[config.mk]
export PLATFORM = ihp-sg13g2
export DESIGN_NAME = wb_queue
export DESIGN_NICKNAME = d
export VERILOG_FILES = /design/src/rtl/wb_queue.sv
export SDC_FILE = /design/constraint.sdc
export NUM_CORES = 2
export LEC_CHECK = 0
export ABC_AREA = 1
export BUFFER_PORTS_ARGS = -buffer_cell sg13g2_buf_2
export CAP_MARGIN = 30
export CORE_UTILIZATION = 66
export DETAILED_ROUTE_END_ITERATION = 12
export GPL_TIMING_DRIVEN = 0
export MAX_ROUTING_LAYER = Metal4
export PLACE_DENSITY_LB_ADDON = 0.08
export SYNTH_ARGS = -nofsm -noshare
export SYNTH_HDL_FRONTEND = slang
export SYNTH_SLANG_ARGS = --single-unit
[constraint.sdc]
create_clock -name clk -period 3.3 [get_ports clk]
set_input_delay 0.33 -clock clk [delete_from_list [all_inputs] [get_ports clk]]
set_output_delay 0.33 -clock clk [all_outputs]
set_load 0.1 [all_outputs]
[src/rtl/wb_queue.sv]
// wb_queue: in-order write-back queue feeding the register file write ports.
// Ports: clk, reset (sync, active-high). in_valid/in_addr/in_data carry IN result lanes.
// in_ready reports room for a full lane group. we_/waddr/wdata are the registered,
// active-low-enable write ports. count, empty and full report queue occupancy.
module wb_queue #(
  parameter int DATA     = 32,
  parameter int ADDR     = 5,
  parameter int IN       = 4,
  parameter int WRITE    = 4,
  parameter int DEPTH    = 8,
  parameter bit ZERO_REG = 1'b1,
  localparam int CNT     = $clog2(DEPTH) + 1
) (
  input  logic                  clk,
  input  logic                  reset,
  input  logic [IN-1:0]         in_valid,
  input  logic [ADDR*IN-1:0]    in_addr,
  input  logic [DATA*IN-1:0]    in_data,
  output logic                  in_ready,
  output logic [WRITE-1:0]      we_,
  output logic [ADDR*WRITE-1:0] waddr,
  output logic [DATA*WRITE-1:0] wdata,
  output logic [CNT-1:0]        count,
  output logic                  empty,
  output logic                  full
);

  localparam int PW = $clog2(DEPTH);

  logic [ADDR-1:0]  mem_addr [DEPTH];
  logic [DATA-1:0]  mem_data [DEPTH];
  logic [PW-1:0]    head;
  logic [PW-1:0]    tail;

  logic [IN-1:0]    keep;
  logic [PW-1:0]    slot [IN];
  logic [CNT-1:0]   nin;
  logic [CNT-1:0]   nin_eff;

  logic [WRITE-1:0] sel;
  logic [CNT-1:0]   ndrain;
  logic             stop;

  // Room is judged from the registered count only, so a full lane
  // group always fits regardless of how much drains this cycle.
  assign in_ready = (CNT'(DEPTH) - count) >= CNT'(IN);
  assign empty    = (count == '0);
  assign full     = (count == CNT'(DEPTH));
  assign nin_eff  = in_ready ? nin : '0;

  // Compact kept lanes: each kept lane lands at tail plus the number
  // of kept lanes below it.
  always_comb begin
    nin = '0;
    for (int i = 0; i < IN; i++) begin
      keep[i] = in_valid[i] &&
                !(ZERO_REG && (in_addr[i*ADDR +: ADDR] == '0));
      slot[i] = tail + nin[PW-1:0];
      if (keep[i]) nin = nin + CNT'(1);
    end
  end

  // Take head entries in order, stopping at the first one whose
  // address repeats an earlier selected entry. Selection is a prefix,
  // so every earlier candidate is an already selected entry.
  always_comb begin
    stop   = 1'b0;
    sel    = '0;
    ndrain = '0;
    for (int k = 0; k < WRITE; k++) begin
      if (!stop && (CNT'(k) < count)) begin
        for (int j = 0; j < k; j++) begin
          if (mem_addr[head + PW'(j)] == mem_addr[head + PW'(k)])
            stop = 1'b1;
        end
        if (!stop) begin
          sel[k] = 1'b1;
          ndrain = ndrain + CNT'(1);
        end
      end else begin
        stop = 1'b1;
      end
    end
  end

  always_ff @(posedge clk) begin
    if (reset) begin
      head  <= '0;
      tail  <= '0;
      count <= '0;
      we_   <= '1;
      waddr <= '0;
      wdata <= '0;
    end else begin
      head  <= head + ndrain[PW-1:0];
      tail  <= tail + nin_eff[PW-1:0];
      count <= count + nin_eff - ndrain;
      for (int k = 0; k < WRITE; k++) begin
        we_[k] <= !sel[k];
        waddr[k*ADDR +: ADDR] <= sel[k] ? mem_addr[head + PW'(k)] : '0;
        wdata[k*DATA +: DATA] <= sel[k] ? mem_data[head + PW'(k)] : '0;
      end
    end
  end

  // Storage needs no reset: only entries counted by count are read.
  always_ff @(posedge clk) begin
    if (!reset && in_ready) begin
      for (int i = 0; i < IN; i++) begin
        if (keep[i]) begin
          mem_addr[slot[i]] <= in_addr[i*ADDR +: ADDR];
          mem_data[slot[i]] <= in_data[i*DATA +: DATA];
        end
      end
    end
  end

endmodule

* Word level (Yosys, flattened, before mapping)
Memories as Yosys holds them, arrays and structs flattened. A register that Yosys moved wholly into a read port is not among the register bits.
Cells that the tools add are included.
** Word-level totals
- Register bits after elaboration :: 34
- Latch bits :: 0
- RAM bits :: 296
- Memory bits (read-only) :: 0
- Bits of input ports :: 154
- Output and inout bits :: 159
- Memories kept :: 2
** Operators by class
- $add $sub $neg :: 17
- Multipliers :: 0
- Divide/modulo/power cells :: 0
- $lt $le $gt $ge :: 5
- Equality and inequality tests :: 7
- Shift-type cells :: 0
- Mux-type cells :: 44
- Bitwise gates (word level) :: 4
- Reductions and logical operators :: 28
** Memory list
- mem_data :: words 8, bits a word 32, read ports 4, clocked after Yosys merged registers in 4, wr ports 4, RTL line 31 : logic [DATA-1:0] mem_data [DEPTH];
- mem_addr :: words 8, bits a word 5, read ports 4, clocked after Yosys merged registers in 1, wr ports 4, RTL line 30 : logic [ADDR-1:0] mem_addr [DEPTH];
** Operator list (count)
- two-way mux 1 bit :: 33
- two-way mux 4 bit :: 8
- == test 5 bit :: 6
- zero test 5 bit :: 4
- adder 4 x 1 -> 4 bit (second input constant) :: 4
- adder 3 bit :: 4
- zero test 1 bit :: 11
- logical AND 1 bit :: 8
- less-than comparator 1 x 4 -> 1 bit (first input constant) :: 2
- less-than comparator 2 x 4 -> 1 bit (first input constant) :: 2
- OR reduction 2 bit :: 4
- adder 3 x 2 -> 3 bit (second input constant) :: 2
- adder 1 x 1 -> 2 bit (second input constant) :: 2
- adder 4 bit :: 1
- == test 4 bit (second input constant) :: 1
- greater-or-equal comparator 4 x 3 -> 1 bit (second input constant) :: 1
- zero test 4 bit :: 1
- two-way mux 2 bit :: 2
- inverter 1 bit :: 4
- subtractor 4 bit :: 1
- subtractor 4 bit (first input constant) :: 1
- adder 3 x 1 -> 3 bit :: 1
- adder 3 x 1 -> 3 bit (second input constant) :: 1
- two-way mux 3 bit :: 1

* Logic depth before layout (Yosys ltp)
An unclocked memory read counts as a cell.
- Depth after elaboration :: 18
- Depth in mapped cells :: 29

* Worst setup path before layout
OpenSTA, ideal clock, no wires.
- Path type :: reg2reg
- Start point :: register count[3]
- End point :: memory mem_addr[0][2]
- Setup time :: 0.126 ns
- Arrival :: 2.530 ns
- Required time :: 3.174 ns
- Setup slack :: 0.644 ns
- Cell stages (with the launch flop) :: 22
- Path buffers :: 6
- Cell sequence :: dfrbpq_1 > buf_1 > nor2b_1 > inv_1 > nand2_1 > nand2_1 > inv_1 > nor2_1 > inv_1 > nor2_1 > and2_1 > buf_1 > nand3_1 > buf_1 > inv_1 > a21oi_1 > nand2_1 > buf_2 > inv_1 > buf_2 > buf_1 > o21ai_1
** RTL lines
- start, declared :: RTL line 23 : output logic [CNT-1:0] count,
- start signal, assigned :: RTL line 97 : count <= count + nin_eff - ndrain;
- end, declared :: RTL line 30

* Final worst setup path
- Start point :: register head[2]
- End point :: register wdata[127], read port of mem_data
** On the way
- Word-level cells in the longest chain between the ends :: 18
- Elaborated cells between the ends (all ways) :: 29
** Ends and longest elaborated chain
- start, declared :: RTL line 32 : logic [PW-1:0] head;
- start signal, assigned :: RTL line 95 : head <= head + ndrain[PW-1:0];
- adder 3 x 1 -> 3 bit :: RTL line 73 : if (mem_addr[head + PW'(j)] == mem_addr[head + PW'(k)])
- memory read (8 x 5 bit)
- == test 5 bit :: RTL line 73
- two-way mux 1 bit :: RTL line 73
- two-way mux 1 bit (2 in a row) :: RTL line 71 : if (!stop && (CNT'(k) < count)) begin
- two-way mux 1 bit (2 in a row) :: RTL line 73
- two-way mux 1 bit (2 in a row) :: RTL line 71
- two-way mux 1 bit (3 in a row) :: RTL line 73
- two-way mux 1 bit :: RTL line 71
- two-way mux 1 bit :: RTL line 76 : if (!stop) begin
- two-way mux 1 bit :: RTL line 71
- inverter 1 bit (no source line)
- OR reduction 2 bit (no source line)
- end, declared :: RTL line 22 : output logic [DATA*WRITE-1:0] wdata,
Several ways; a longest one is shown, not always the timed one. The select of a mux whose other input is x is not followed.
A chain may end at the register's enable or synchronous reset.

==> qor.txt <==
Worst Tran Pin Value: 0.651 ns
Synth area leaders: dfrbpq_1 37%, nand2_1 14%, o21ai_1 9.9%
Multi-input logic area: 30800 sq um
Root buf cell: buf_16
Post-route total power: 35.8 mW
Reg2reg end: wdata[127]
Max-fanout violation count: 1
Static Leak: 1570 nW
Core ar.: 90000 sq um
FF+latch area: 22400 sq um
Die width: 337 um
Clock Tree Buf Depth: 3
Share of the synthesized area in the top cell type: 37.3%
Clock sink count: 458
Power Internal: 19.4 mW
Fraction of layout cells with a size suffix above 1: 7.72%
DR WL/cell: 43.4 um
Commonest non-fill, non-tap cell in the layout: nand2_1
Die Height: 337 um
Final HPWL DP: 209 mm
Critical Path AT: 3.53 ns
Clock skew: 0.0372 ns
Final ANT Viol Nets: 0
Largest net degree at the start of global routing: 17
DRC: 441
Flop-to-flop setup slack: -0.002 ns
R2R depth: 22
Port buffer count: 200
Worst Setup Start Kind: register
Hold Crit Endpoint: mem_addr[5][0]
Synth Area per Inst: 12.2 sq um
Area grow syn2layout: 19.6%
CTS buffer count: 75
Placement Setup Slack: -0.693 ns
CTS tree: done
First-pass GRT wire length: 355 mm
Filler Cells Inserted: 3990
Synth Instances: 4933
Max-slew violation count: 0
Io pins: 313
Clock Power Share: 15.4%
Max Freq: 303 MHz
Most frequent cells in the layout: 1138 x nand2_1, 770 x buf_1, 656 x o21ai_1
Final setup viols: 1
Crit path kind: register to register
Via density: 7.49
Mapped Area: 60200 sq um
Cell taking the most area after synthesis: dfrbpq_1
FF-to-FF Start: head[2]
Failing checks: design-rule violations, max-fanout violations, negative setup slack
Critical Path End Type: register
Die ar.: 114000 sq um
Global placement routability congestion: 0.910
Hold Path Class: input port to register
Sequential share of power: 34.6%
Clock-pin slew on the worst setup and hold paths: 0.03 ns
Placed cell area: 68100 sq um
Yosys reg bits: 458
Max VDD drop: 17.0 mV
Critical hold path startpoint: in_addr[15]
Worst setup margin: -0.00210 ns
Tap cells: 0
P_sw: 16.3 mW
# rows: 79
Initial Util: 66.9%
Sequential area share after synthesis: 37.3%
Vias in the first global route: 39639
Final Cell Area: 72000 sq um
GRT Util Overall: 40.1%
Nets: 6211
Logic pwr share: 50.0%
Initial antenna violation count: 1
Status: finished with violations
Required time worst endpoint: 3.53 ns
GRT overflow: 0
Yosys warns: 1
Pwr Density: 496 nW/um^2
Final period util: 100%
Starting DRT DRC Count: 10456
Worst slew margin: 74.0%
Length of the first detailed-routing pass in iterations: 13
Worst-skew pair later-pin latency: 0.39 ns
Hold buffer count at cts: 0
CP Max Fanout: 8
Vias: 45423
Hold Fails Final Rpt: 0
Yosys cell types: 34
Hold depth: 3
H-tree Lvls: 4
Max Cap Viol: 0
Tmin final: 3.30 ns
Sw Share: 45.7%
Routed WL: 263 mm
## per-layer routing
layer / track usage (%) / vias to the layer above / wire, um
Metal1: - / 18511 / -
Metal2: 59.9 / 19769 / 83500
Metal3: 48.1 / 7143 / 119000
Metal4: 10.3 / 0 / 60800
Metal5: - / - / 0
## cell usage after synthesis, drive strengths merged
library cell	instances
nand2	1157
o21ai	656
a21oi	577
buf	519
dfrbpq	458
inv	433
a22oi	333
nor2	263
nand3	224
nand2b	90
a21o	75
and2	32
xnor2	32
nor2b	26
mux2	16
nor3	12
xor2	11
and3	8
a221oi	6
nand4	3
nor4	1
tiehi	1
## timing repair
| item | 4_1_cts | 5_1_grt |
|---|---|---|
| pin swaps | 1 | 9 |
| gates resized for setup | 13 | 23 |
| setup buffers | 2 | 13 |
| endpoints found under the setup margin | 51 | 57 |
## cell families after synthesis
group	share of synthesized area, %
mux	0.482
xor+xnor	1.04
compound gates	26.3
buf+inv	11.6
other cells	0.0121
flops	37.3
simple gates	23.3
## worst max path at each step
stage | slack (ns) | end | from | depth (start not counted)
2_1_floorplan | 0.64 | mem_addr[0][2] | count[3] | 21
3_3_place_gp | 0.25 | wdata[119] | head[2] | 17
3_5_place_dp | -0.69 | wdata[119] | head[2] | 21
4_1_cts | 0.04 | wdata[127] | head[2] | 22
5_1_grt | -0.01 | wdata[127] | head[2] | 22
6_report | -0.002 | wdata[127] | head[2] | 22
## final cells by class
type / instances / area share, %
Multi-Input combinational cell: 3522 / 42.8
Sequential cell: 458 / 31.1
Timing Repair Buffer: 590 / 6.54
Buffer: 519 / 6.37
Clock buffer: 82 / 5.16
Tie cell: 458 / 4.61
Inverter: 433 / 3.35
Antenna cell: 1 / 0.00756
## stage by stage
step	std cells	util [%]	setup TNS, ns	hold slack (ns)
6_report	6063	80.0	-0.00210	0.207
5_1_grt	6063	80.0	-0.0270	0.195
4_1_cts	6049	79.8	0	0.200
3_5_place_dp	5965	75.6	-16.43	0.302
3_3_place_gp	5590	72.6	0	0.296
2_1_floorplan	5390	-	0	0.281
## flip-flops by register name (all words and copies together), names as in the netlist
signal / cells
head: 3
waddr: 20
tail: 3
we_: 4
mem_addr: 40
count: 4
mem_data: 256
wdata: 128
## worst max-delay path: stages, from the launching register on
cell,delay (ns)
dfrbpq_1,0.21
buf_16,0.09
buf_2,0.15
buf_4,0.21
xnor2_1,0.16
buf_4,0.19
buf_4,0.18
nand3_1,0.13
nand2_1,0.12
inv_1,0.16
xnor2_1,0.13
nor2_1,0.06
nor2b_1,0.21
nor3_2,0.08
inv_1,0.16
nor2_2,0.08
buf_8,0.09
inv_1,0.04
buf_1,0.09
buf_2,0.15
buf_4,0.17
buf_4,0.17
a21oi_1,0.07
## power groups by stage
stage	registers, mW	clock network (mW)	logic [mW]
after floorplan	13.6	0	8.61
after global placement	12.1	0	15.0
after detailed placement	12.2	0	16.3
after CTS	12.1	5.40	16.5
after global routing	12.3	5.62	18.4
final	12.4	5.51	17.9
No activity file was read; power rests on OpenSTA's default activity.
